<file path="config.mk">
export PLATFORM = asap7
export DESIGN_NAME = sentinel_match_bank
export DESIGN_NICKNAME = d
export VERILOG_FILES = /design/src/rtl/sentinel_match_bank.sv
export SDC_FILE = /design/constraint.sdc
export NUM_CORES = 1
export LEC_CHECK = 0
export ABC_AREA = 0
export BUFFER_PORTS_ARGS = -buffer_cell BUFx2_ASAP7_75t_R
export CORE_ASPECT_RATIO = 1.5
export CORE_MARGIN = 0.5
export CORE_UTILIZATION = 30
export CORNER = WC
export CTS_CLUSTER_SIZE = 28
export DETAILED_ROUTE_END_ITERATION = 7
export PLACE_DENSITY_LB_ADDON = 0.15
export SLEW_MARGIN = 20
export SYNTH_ARGS = -nofsm -noshare
export SYNTH_HDL_FRONTEND = slang
export SYNTH_SLANG_ARGS = --single-unit
</file>
<file path="constraint.sdc">
# times in ps, capacitances in fF
create_clock -name clock -period 1070 [get_ports clock]
set_input_delay 107 -clock clock [delete_from_list [all_inputs] [get_ports clock]]
set_output_delay 107 -clock clock [all_outputs]
set_load 0.5 [all_outputs]
</file>
<file path="src/rtl/sentinel_match_bank.sv">
// sentinel_match_bank: a table of ENTRY_COUNT programmable masked sentinels.
// Every valid input word is compared against all entries in parallel through
// a two-stage pipeline. The bank reports a per-entry match vector, an any-match
// flag, the lowest matching index, and per-entry sticky hit flags.
module sentinel_match_bank #(
   parameter int WORD_WIDTH  = 36,
   parameter int ENTRY_COUNT = 4,
   parameter int ADDR_WIDTH  = 2
) (
   input  logic                   clock,
   input  logic                   clear_n,
   input  logic                   cfg_wren,
   input  logic [ADDR_WIDTH-1:0]  cfg_addr,
   input  logic [WORD_WIDTH-1:0]  cfg_sentinel,
   input  logic [WORD_WIDTH-1:0]  cfg_mask,
   input  logic                   cfg_enable,
   input  logic                   in_valid,
   input  logic [WORD_WIDTH-1:0]  in,
   input  logic [ENTRY_COUNT-1:0] hit_clear,
   output logic                   out_valid,
   output logic [ENTRY_COUNT-1:0] match,
   output logic                   any_match,
   output logic [ADDR_WIDTH-1:0]  match_index,
   output logic [ENTRY_COUNT-1:0] hit_sticky
);

   // Sentinel table. Registers are used rather than RAM because reset must
   // clear every entry and all entries are read in the same cycle.
   logic [WORD_WIDTH-1:0]  sentinel_reg [ENTRY_COUNT];
   logic [WORD_WIDTH-1:0]  mask_reg     [ENTRY_COUNT];
   logic [ENTRY_COUNT-1:0] enable_reg;

   // Stage 1 holds the captured word.
   logic                   s1_valid_reg;
   logic [WORD_WIDTH-1:0]  s1_word_reg;

   // Stage 2 holds the compare results.
   logic [ENTRY_COUNT-1:0] match_next;
   logic [ADDR_WIDTH-1:0]  index_next;
   logic                   valid_reg;
   logic [ENTRY_COUNT-1:0] match_reg;
   logic                   any_reg;
   logic [ADDR_WIDTH-1:0]  index_reg;
   logic [ENTRY_COUNT-1:0] sticky_reg;

   // Table write: one entry per cycle. Addresses with no matching entry are dropped.
   always_ff @(posedge clock) begin
      if (!clear_n) begin
         for (int i = 0; i < ENTRY_COUNT; i++) begin
            sentinel_reg[i] <= '0;
            mask_reg[i]     <= '0;
         end
         enable_reg <= '0;
      end else if (cfg_wren) begin
         for (int i = 0; i < ENTRY_COUNT; i++) begin
            if (cfg_addr == ADDR_WIDTH'(i)) begin
               sentinel_reg[i] <= cfg_sentinel;
               mask_reg[i]     <= cfg_mask;
               enable_reg[i]   <= cfg_enable;
            end
         end
      end
   end

   // Stage 1: capture the incoming word and its valid flag.
   always_ff @(posedge clock) begin
      if (!clear_n) begin
         s1_valid_reg <= 1'b0;
         s1_word_reg  <= '0;
      end else begin
         s1_valid_reg <= in_valid;
         s1_word_reg  <= in;
      end
   end

   // Each entry compares the stage-1 word with the current table contents.
   // Gating with s1_valid_reg makes an invalid slot produce an all-zero result.
   for (genvar gi = 0; gi < ENTRY_COUNT; gi++) begin : g_cmp
      assign match_next[gi] = s1_valid_reg & enable_reg[gi] &
                              (((s1_word_reg ^ sentinel_reg[gi]) & mask_reg[gi]) == '0);
   end

   // Priority encoder: scan from high to low so that the lowest index wins.
   always_comb begin
      index_next = '0;
      for (int i = ENTRY_COUNT - 1; i >= 0; i--) begin
         if (match_next[i]) index_next = ADDR_WIDTH'(i);
      end
   end

   // Stage 2: register the results for the word that was in stage 1.
   always_ff @(posedge clock) begin
      if (!clear_n) begin
         valid_reg <= 1'b0;
         match_reg <= '0;
         any_reg   <= 1'b0;
         index_reg <= '0;
      end else begin
         valid_reg <= s1_valid_reg;
         match_reg <= match_next;
         any_reg   <= |match_next;
         index_reg <= index_next;
      end
   end

   // Sticky hits: a new hit is ORed in after the clear, so a set wins over a clear.
   always_ff @(posedge clock) begin
      if (!clear_n) begin
         sticky_reg <= '0;
      end else begin
         sticky_reg <= (sticky_reg & ~hit_clear) | (valid_reg ? match_reg : '0);
      end
   end

   assign out_valid   = valid_reg;
   assign match       = match_reg;
   assign any_match   = any_reg;
   assign match_index = index_reg;
   assign hit_sticky  = sticky_reg;

endmodule

</file>
Yosys cells after proc, flatten, opt, wreduce, memory -nomap -nowiden
Memories as Yosys holds them, arrays and structs flattened.
Cells that the tools add are included.
Widths: inputs -> output; s select.
- bits of input ports: 119
- output and inout bits: 12
- logic and storage cells: 86
- bits in writable memories: 288
- memories: 2
- flip-flop bits (word level): 53
- memory list (name ; depth ; width ; rd ports ; clocked after memory_dff ; write ports ; RTL line ; source):
    mask_reg ; 4 ; 36 ; 4 ; 0 ; 4 ; 30 ; logic [WORD_WIDTH-1:0] mask_reg [ENTRY_COUNT];
    sentinel_reg ; 4 ; 36 ; 4 ; 0 ; 4 ; 29 ; logic [WORD_WIDTH-1:0] sentinel_reg [ENTRY_COUNT];
- multiplexer cells: 29
- reduce and logical (&&, ||, !) cells: 12
- eq/ne operators: 3
- bitwise logic cells: 28
- operator list (cell ; count):
    $mux 36 ; 8
    $and 36x36->36 ; 4
    $logic_not 36->1 ; 4
    $xor 36x36->36 ; 4
    $mux 1 ; 18
    $and 1x1->1 ; 8
    $or 1x1->1 ; 8
    $reduce_and 2->1 ; 4
    $and 4x4->4 ; 1
    $eq 2x2->1 const B ; 2
    $mux 2 ; 2
    $mux 4 ; 1
    $not 4->4 ; 1
    $or 4x4->4 ; 1
    $reduce_or 4->1 ; 1
    $reduce_or 3->1 ; 1
    $eq 2x1->1 const B ; 1
    $logic_not 2->1 ; 1
    $reduce_or 2->1 ; 1
    $not 1->1 ; 1

Logic depth before layout (Yosys ltp)
Gate-level depths: netlist (run 1).
An unclocked memory read counts as a cell.
- depth in word-level cells: 8
- mapped depth: 7
- mapped depth without buffers: 7

Least setup slack after synthesis (run 1)
Ideal clock, no wire load.
- kind: register to register
- start point: register s1_word_reg[0]
- end point: register index_reg[1] (netlist: match_index[1])
- stages on the path, launching flop included: 8
- setup slack: 637.3 ps
- buffers on the path: 0
- arrival time: 403.6 ps
- period minus slack after synthesis: 432.7 ps
- required time: 1040.9 ps
- setup time: 29.1 ps
- cells stage by stage: DFFHQNx1 > XOR2x2 > AO22x1 > OR4x1 > OR4x1 > NOR3x1 > OR2x2 > AND3x2
- word-level cells in the longest chain between the ends: 6
- elaborated cells on any way between the ends: 19
- ends and longest elaborated chain (element ; RTL line ; source):
    start: declaration ; 35 ; logic [WORD_WIDTH-1:0] s1_word_reg;
    start signal: assignment ; 72 ; s1_word_reg <= in;
    $xor 36x36->36 ; 80 ; (((s1_word_reg ^ sentinel_reg[gi]) & mask_reg[gi]) == '0);
    $and 36x36->36 ; 80 ;
    $logic_not 36->1 ; 80 ;
    $and 1x1->1 ; 79 ; assign match_next[gi] = s1_valid_reg & enable_reg[gi] &
    $mux 2 (2 in a row) ; 87 ; if (match_next[i]) index_next = ADDR_WIDTH'(i);
    end signal: assignment ; 102 ; index_reg <= index_next;
    end: declaration ; 43 ; logic [ADDR_WIDTH-1:0] index_reg;
Parallel ways exist; a longest one is shown, timed or not.
A chain may end at the register's enable or synchronous reset.

Final worst setup path (run 1)
- start point: register s1_word_reg[18]
- end point: register index_reg[1] (netlist: match_index[1])
Same word-level chain as after synthesis.

==> flow_metrics.tcl, run 1 <==
set metrics [dict create \
    syn_area_um2 198 \
    overflow 0 \
    syn-instance-count 1320 \
    fin_crit_sh 0.476 \
    synth_common_cells "346 x AO22x1, 341 x DFFHQNx1, 309 x INVx1" \
    worstPathArrival_ps 609 \
    synth.yosys.warnings 1 \
    grt_pass1_vias 10729 \
    clk_latency_ps 126 \
    syn_area_per_cell_um2 0.150 \
    cts_setup_buffers 0 \
    numCtsBuffers 19 \
    track_usage 0.0840 \
    dp_hpwl_um 3470 \
    startpoint_type "flop" \
    drt-total-wl_um 5040 \
    viasPerCell 7.12 \
    worstSetupPathType "flop to flop" \
    power_density_mw_per_mm2 2690 \
    grt_max_degree 74 \
    slew_viol_final 0 \
    yosysSeqAreaShare 0.502 \
    async_reset_ff_frac 0 \
    synth_top_cell_area_share 0.502 \
    num_vias 11939 \
    wl_m3_um 2540 \
    antenna_cells 0 \
    start_util 0.303 \
    clk_path_buf_depth 3 \
    drive_gt1_frac 0.280 \
    worstPathCellList "XOR2x2, AO22x1, OR5x1, OR4x1, NOR2x1, OR2x2, AND3x2" \
    ys_ff_latch 341 \
    synth-simple-area-share 0.0408 \
    status "finished clean" \
    synth-xor-area-share 0.116 \
    slowest_stage "DFFHQNx1" \
    fp.dieH_um 32.5 \
    postCtsResizedCells 0 \
    wl_m2_um 2100 \
    ys_types 27 \
    ioPinCount 131 \
    drv_cap 0 \
    grt_pass1_wl_um 7150 \
    whs_ps 9.12 \
    drtIter0Drc 245 \
    drc 0 \
    area_delta_synth_final_pct 11.0 \
    setup_viol 0 \
    hp-class "input pin to flop" \
    final_cells 1676 \
    slew_headroom 0.327 \
    end_kind "flop" \
    synth_comb_area_leader "compound AO/OA/AOI/OAI gates" \
    core_area_um2 655 \
    clkTransAtPathRegs_ps 25 \
    die_area_um2 714 \
    setup_tns_ps 0 \
    synth_area_leaders "DFFHQNx1 50%, AO22x1 23%, XOR2x2 12%" \
    place.gp.congestion 0.555 \
    syn-num-nets 1439 \
    synthAdderAreaFrac 0 \
    die_w_um 22.0 \
    min_period_ps 510 \
    wl_per_cell_um 3.01 \
    power.leakage_nw 2450 \
    finClkSkew_ps 11.4 \
    slowest_delay_ps 107 \
    cts.htree.levels 1 \
    clkSinkCount 341 \
    path_max_fanout 4 \
    cts_root_buf "BUFx8" \
    synth_most_common_cell "AO22x1" \
    fmax_mhz 1960 \
    ir_worst_vdd_mv 1.09 \
    dr_wl_m4_um 261 \
    dr.pass1.iters 4 \
    synth_flop_cell "DFFHQNx1" \
    worstPathRequired_ps 1169 \
    tightest_slew_ps 215 \
    std_cell_rows 116 \
    yosys.area.top_type "DFFHQNx1" \
    rsz0062_at_grt "no" \
    dpl.cell_count 1620 \
    synth_compound_gate_area_share 0.247 \
    cts_tree "done" \
    hold_viol_final 0 \
    port_buffers 130 \
    antenna_left 0 \
    final_nets 1551 \
]
per-layer routing:
metal	part of all wire	global-route usage
M7	0	0
M4	0.052	0.0142
M6	0	0
M2	0.42	0.194
M3	0.50	0.181
M5	0.028	0.0170
report_power, final:
group	switching [mW]	internal [mW]	total (mW)	leakage, nW
clock	0.103	0.114	0.217	162
combinational	0.0246	0.0292	0.0552	1400
sequential	0.00737	0.311	0.319	893
kinds of logic after synthesis:
family                 count (synthesis)
AND/OR/NAND/NOR                       83
buffers and inverters                380
flip-flops                           341
AO/OA/AOI/OAI                        372
XOR/XNOR                             144
path summary, 6_finish.rpt:
kind	start	endpoint	slack, ps	cells past startpoint
max	s1_word_reg[18]	match_index[1]	560	7
min	in[31]	s1_word_reg[31]	9	2
max reg2reg	s1_word_reg[18]	match_index[1]	560	7
min reg2reg	mask_reg[2][8]	mask_reg[2][8]	97	2
placed cells by master, fill, tap and decap left out, drive strengths merged, types with 3 or more instances in the layout:
master and count:
AO22 348, DFFHQN 341, INV 313, BUF 191, XOR2 144, AND2 49, OR4 14, AO221 8
OA21 5, AND4 4, AO222 4, OAI22 4, OR5 4, NOR3 3
what timing repair did:
item                       4_1_cts  5_1_grt
hold endpoints to repair         0       19
setup endpoints to repair        0        0
hold buffers                     0       19
metrics by stage:
| step | utilization | total power, mW | instance area, µm² | setup WS (ps) |
|---|---|---|---|---|
| 6_report | 0.336 | 0.592 | 220 | 560 |
| 3_3_place_gp | 0.321 | 0.383 | 210 | 490 |
| 5_1_grt | 0.336 | 0.607 | 220 | 548 |
| 4_1_cts | 0.333 | 0.594 | 218 | 554 |
| 2_1_floorplan | - | 0.366 | 198 | 637 |
| 3_5_place_dp | 0.321 | 0.383 | 210 | 485 |
cell type report:
cell class | instances | area [µm²]
Multi-Input combinational cell | 599 | 80.1
Tap cell | 232 | 6.77
Inverter | 309 | 13.5
Sequential cell | 341 | 99.4
Fill cell | 2954 | 434
Timing Repair Buffer | 162 | 12.6
Clock buffer | 29 | 7.41
Clock inverter | 4 | 0.321
critical path, delay by kind of cell (launching register included):
family,cells,cell delay [ps]
compound gates,1,55
flops,1,107
xor+xnor,1,56
simple gates,5,262
Note: power is estimated with default switching activity, not from simulation.
==> inputs of run 2 (changes only) <==
clock period = 520 ps   (was 1070 ps; I/O delays follow)
==> flow_metrics.tcl, run 2 (synthesis results as in run 1) <==
set metrics [dict create \
    antenna_cells 0 \
    status "finished clean" \
    die_area_um2 714 \
    slew_viol_final 0 \
    slew_headroom 0.343 \
    reg2reg_slack_ps 44 \
    antenna_left 0 \
    cts_tree "done" \
    setup_viol 0 \
    clkTransAtPathRegs_ps 31 \
    postCtsResizedCells 0 \
    clkSinkCount 341 \
    power.leakage_nw 2650 \
    wl_m3_um 2760 \
    cts_root_buf "BUFx8" \
    worstSetupPathType "flop to flop" \
    layout_common_cells "378 x BUFx2, 346 x AO22x1, 341 x DFFHQNx1" \
    clk_path_buf_depth 3 \
    drt-total-wl_um 5310 \
    end_kind "flop" \
    drtIter0Drc 286 \
    rsz0062_at_grt "no" \
    path_common_cell "OR4x1" \
    path_max_fanout 4 \
    drv_cap 0 \
    num_vias 12820 \
    start_util 0.303 \
    worstPathCellList "XOR2x2, AO22x1, OR4x1, OR4x1, NOR3x1, AO21x1, OA21x2" \
    cpLargestDelayFamily "simple AND/OR/NAND/NOR gates" \
    port_buffers 130 \
    dr.pass1.iters 4 \
    numCtsBuffers 19 \
    dp_hpwl_um 3690 \
    tightest_slew_ps 210 \
    final_nets 1775 \
    die_w_um 22.0 \
    grt_pass1_wl_um 7610 \
    cts.htree.levels 1 \
    min_period_ps 476 \
    power_density_mw_per_mm2 5240 \
    hp-class "input pin to flop" \
    std_cell_rows 116 \
    wl_per_cell_um 2.80 \
    multi_input_area_um2 80.1 \
    crit_buf_inv 0 \
    area_delta_synth_final_pct 19.2 \
    dpl.cell_count 1626 \
    worstPathRequired_ps 620 \
    grt_pass1_vias 11841 \
    final_common_cell "BUFx2" \
    overflow 0 \
    track_usage 0.0891 \
    slowest_stage "DFFHQNx1" \
    startpoint_type "flop" \
    worstPathArrival_ps 576 \
    drive_gt1_frac 0.377 \
    drc 0 \
    place.gp.congestion 0.557 \
    slowest_delay_ps 104 \
    grt_max_degree 74 \
    core_area_um2 655 \
    fin_crit_sh 0.916 \
    num-fill-cells 3059 \
    hold_viol_final 0 \
    fmax_mhz 2100 \
    ir_worst_vdd_mv 3.03 \
    regArea_um2 99.4 \
    fp.dieH_um 32.5 \
    final_cells 1901 \
    finClkSkew_ps 15.7 \
    viasPerCell 6.74 \
    wl_m2_um 2190 \
    dr_wl_m4_um 250 \
    ioPinCount 131 \
    setup_tns_ps 0 \
    clk_latency_ps 131 \
]
[run 2: worst paths after layout]
path,start,to,depth (start not counted)
worst max-delay path,s1_word_reg[24],any_match,7
worst min-delay path,in[30],s1_word_reg[30],4
worst max register to register,s1_word_reg[24],any_match,7
worst min register to register,mask_reg[1][17],mask_reg[1][17],2
[run 2: through the flow]
step	utilization	setup WS [ps]	area, µm²	power (mW)	hold WS, ps
floorplan	-	87.3	198	0.751	61.6
global placement	0.322	52.6	211	0.790	87.4
detailed placement	0.322	50.2	211	0.790	87.8
CTS	0.361	41.7	236	1.25	0.310
global route	0.361	28.5	236	1.27	0.0451
finish	0.361	43.7	236	1.24	0.668
[run 2: what timing repair did]
| action | CTS | global route |
|---|---|---|
| hold endpoints to repair | 333 | 7 |
| setup buffers | 0 | 0 |
| hold buffers | 236 | 5 |
[run 2: power breakdown]
group	internal [mW]	switching, mW
clock network	0.234	0.214
registers	0.639	0.0144
logic	0.0770	0.0581
[run 2: routing by layer]
layer  share of wire  global-route usage
M2              0.41               0.204
M3              0.52               0.197
M4             0.047              0.0128
M5             0.021              0.0152
M6                 0                   0
M7                 0                   0
[run 2: area by class of cell]
type	count	area share
sequential	341	0.421
clock buffer	30	0.0313
timing repair buffer	386	0.122
multi-input combinational	599	0.339
inverter	309	0.0572
clock inverter	4	0.00179
tap	232	0.0286
[run 2: worst min-delay path, stage by stage]
cell,delay (ps)
BUFx2,23
BUFx2,26
BUFx2,26
AND2x2,27
==> inputs of run 3 (changes only) <==
MAX_ROUTING_LAYER = M5   (was unset)
==> flow_metrics.tcl, run 3 (synthesis results as in run 1) <==
set metrics [dict create \
    cts_setup_buffers 0 \
    std_cell_rows 116 \
    power_density_mw_per_mm2 5140 \
    ioPinCount 131 \
    slew_headroom 0.317 \
    final_cell_area_um2 236 \
    r2r_end "any_match" \
    grt_max_degree 74 \
    core_area_um2 655 \
    hold_viol_final 0 \
    cpLargestDelayFamily "simple AND/OR/NAND/NOR gates" \
    tightest_slew_ps 218 \
    numCtsBuffers 19 \
    clkTransAtPathRegs_ps 25 \
    cp.depth 7 \
    end_kind "flop" \
    clkSinkCount 341 \
    wl_m3_um 2790 \
    fp.dieH_um 32.5 \
    final_cells 1901 \
    slew_viol_final 0 \
    cts_tree "done" \
    final_common_cell "BUFx2" \
    worstPathCellList "XOR2x2, AO22x1, OR4x1, OR4x1, NOR3x1, AO21x1, OA21x2" \
    layout_common_cells "379 x BUFx2, 346 x AO22x1, 341 x DFFHQNx1" \
    overflow 0 \
    worstPathArrival_ps 576 \
    hp-class "input pin to flop" \
    cts_root_buf "BUFx8" \
    ir_worst_vdd_mv 2.42 \
    drt-total-wl_um 5340 \
    r2r_start "s1_word_reg[17]" \
    setup_tns_ps 0 \
    finClkSkew_ps 13.0 \
    fin_crit_sh 0.912 \
    final_nets 1776 \
    setup_viol 0 \
    placed_cell_area_um2 211 \
    num_vias 12855 \
    wl_per_cell_um 2.81 \
    wl_m2_um 2230 \
    dp_hpwl_um 3690 \
    start_util 0.303 \
    clk_path_buf_depth 3 \
    reg2reg_depth 7 \
    viasPerCell 6.76 \
    power.leakage_nw 2640 \
    grt_pass1_wl_um 7600 \
    clk_latency_ps 130 \
    place.gp.congestion 0.614 \
    area_delta_synth_final_pct 18.9 \
    crit_start "s1_word_reg[17]" \
    antenna_cells 0 \
    slowest_stage "DFFHQNx1" \
    cts_hold_buf 239 \
    num-fill-cells 3100 \
    fmax_mhz 2110 \
    dr.pass1.iters 3 \
    grt_pass1_vias 11748 \
    worstSetupPathType "flop to flop" \
    antenna_left 0 \
    drive_gt1_frac 0.377 \
    drtIter0Drc 269 \
    endpoint "any_match" \
    startpoint_type "flop" \
    rsz0062_at_grt "no" \
    cts.htree.levels 1 \
    slowest_delay_ps 103 \
    dr_wl_m4_um 228 \
    postCtsResizedCells 0 \
    worstPathRequired_ps 622 \
    drv_cap 0 \
    min_period_ps 474 \
    die_area_um2 714 \
    path_max_fanout 4 \
    reg2reg_slack_ps 46 \
    crit_buf_inv 0 \
    drc 0 \
    port_buffers 130 \
    die_w_um 22.0 \
    track_usage 0.116 \
    dpl.cell_count 1626 \
    status "finished clean" \
    path_common_cell "OR4x1" \
]
[run 3: cell types whose count changed in the layout (fill, tap and decap cells not counted), sizes merged]
cell	delta
INV	+5
BUF	-5
[run 3: worst min path at each step]
stage,start,endpoint,slack (ps),depth (start not counted)
after floorplan,in_valid,s1_valid_reg,62,1
after global placement,in[1],s1_word_reg[1],87,2
after detailed placement,in[2],s1_word_reg[2],88,2
after CTS,hit_clear[2],hit_sticky[2],0.009,5
after global routing,in[26],s1_word_reg[26],0.5,4
final,in[30],s1_word_reg[30],5,4
[run 3: cell type report]
type,instances,area (µm²),share of cell area
clock buffers,24,6.28,0.0267
repair buffers,387,28.8,0.122
inverters,309,13.5,0.0573
multi-input cells,599,80.1,0.340
well taps,232,6.77,0.0287
clock inverters,9,0.758,0.00322
flip-flops and latches,341,99.4,0.422
[run 3: metal layers]
layer | GRT usage | share of wire | up-vias
M2 | 0.206 | 0.42 | 7235
M5 | 0.0139 | 0.019 | 0
M6 | - | 0 | 0
M1 | - | - | 5070
M7 | - | 0 | -
M3 | 0.198 | 0.52 | 459
M4 | 0.0107 | 0.043 | 91
[run 3: worst min-delay path, stage by stage]
cell	delay [ps]
BUFx2	23
BUFx2	26
BUFx2	26
AND2x2	28
[run 3: stage by stage]
step | utilization | total power [mW] | setup WS, ps | hold WS (ps)
final | 0.360 | 1.21 | 45.9 | 4.81
after global routing | 0.360 | 1.24 | 31.7 | 0.461
after CTS | 0.360 | 1.22 | 42.4 | 0.00865
after detailed placement | 0.322 | 0.790 | 51.1 | 87.8
after global placement | 0.322 | 0.790 | 52.6 | 87.4
after floorplan | - | 0.751 | 87.3 | 61.6
[run 3: power by group]
group / leakage (nW) / total (mW) / switching (mW) / internal [mW]
clock network: 146 / 0.420 / 0.215 / 0.205
logic: 1600 / 0.137 / 0.0584 / 0.0771
registers: 893 / 0.655 / 0.0144 / 0.640
total: 2640 / 1.21 / 0.288 / 0.921
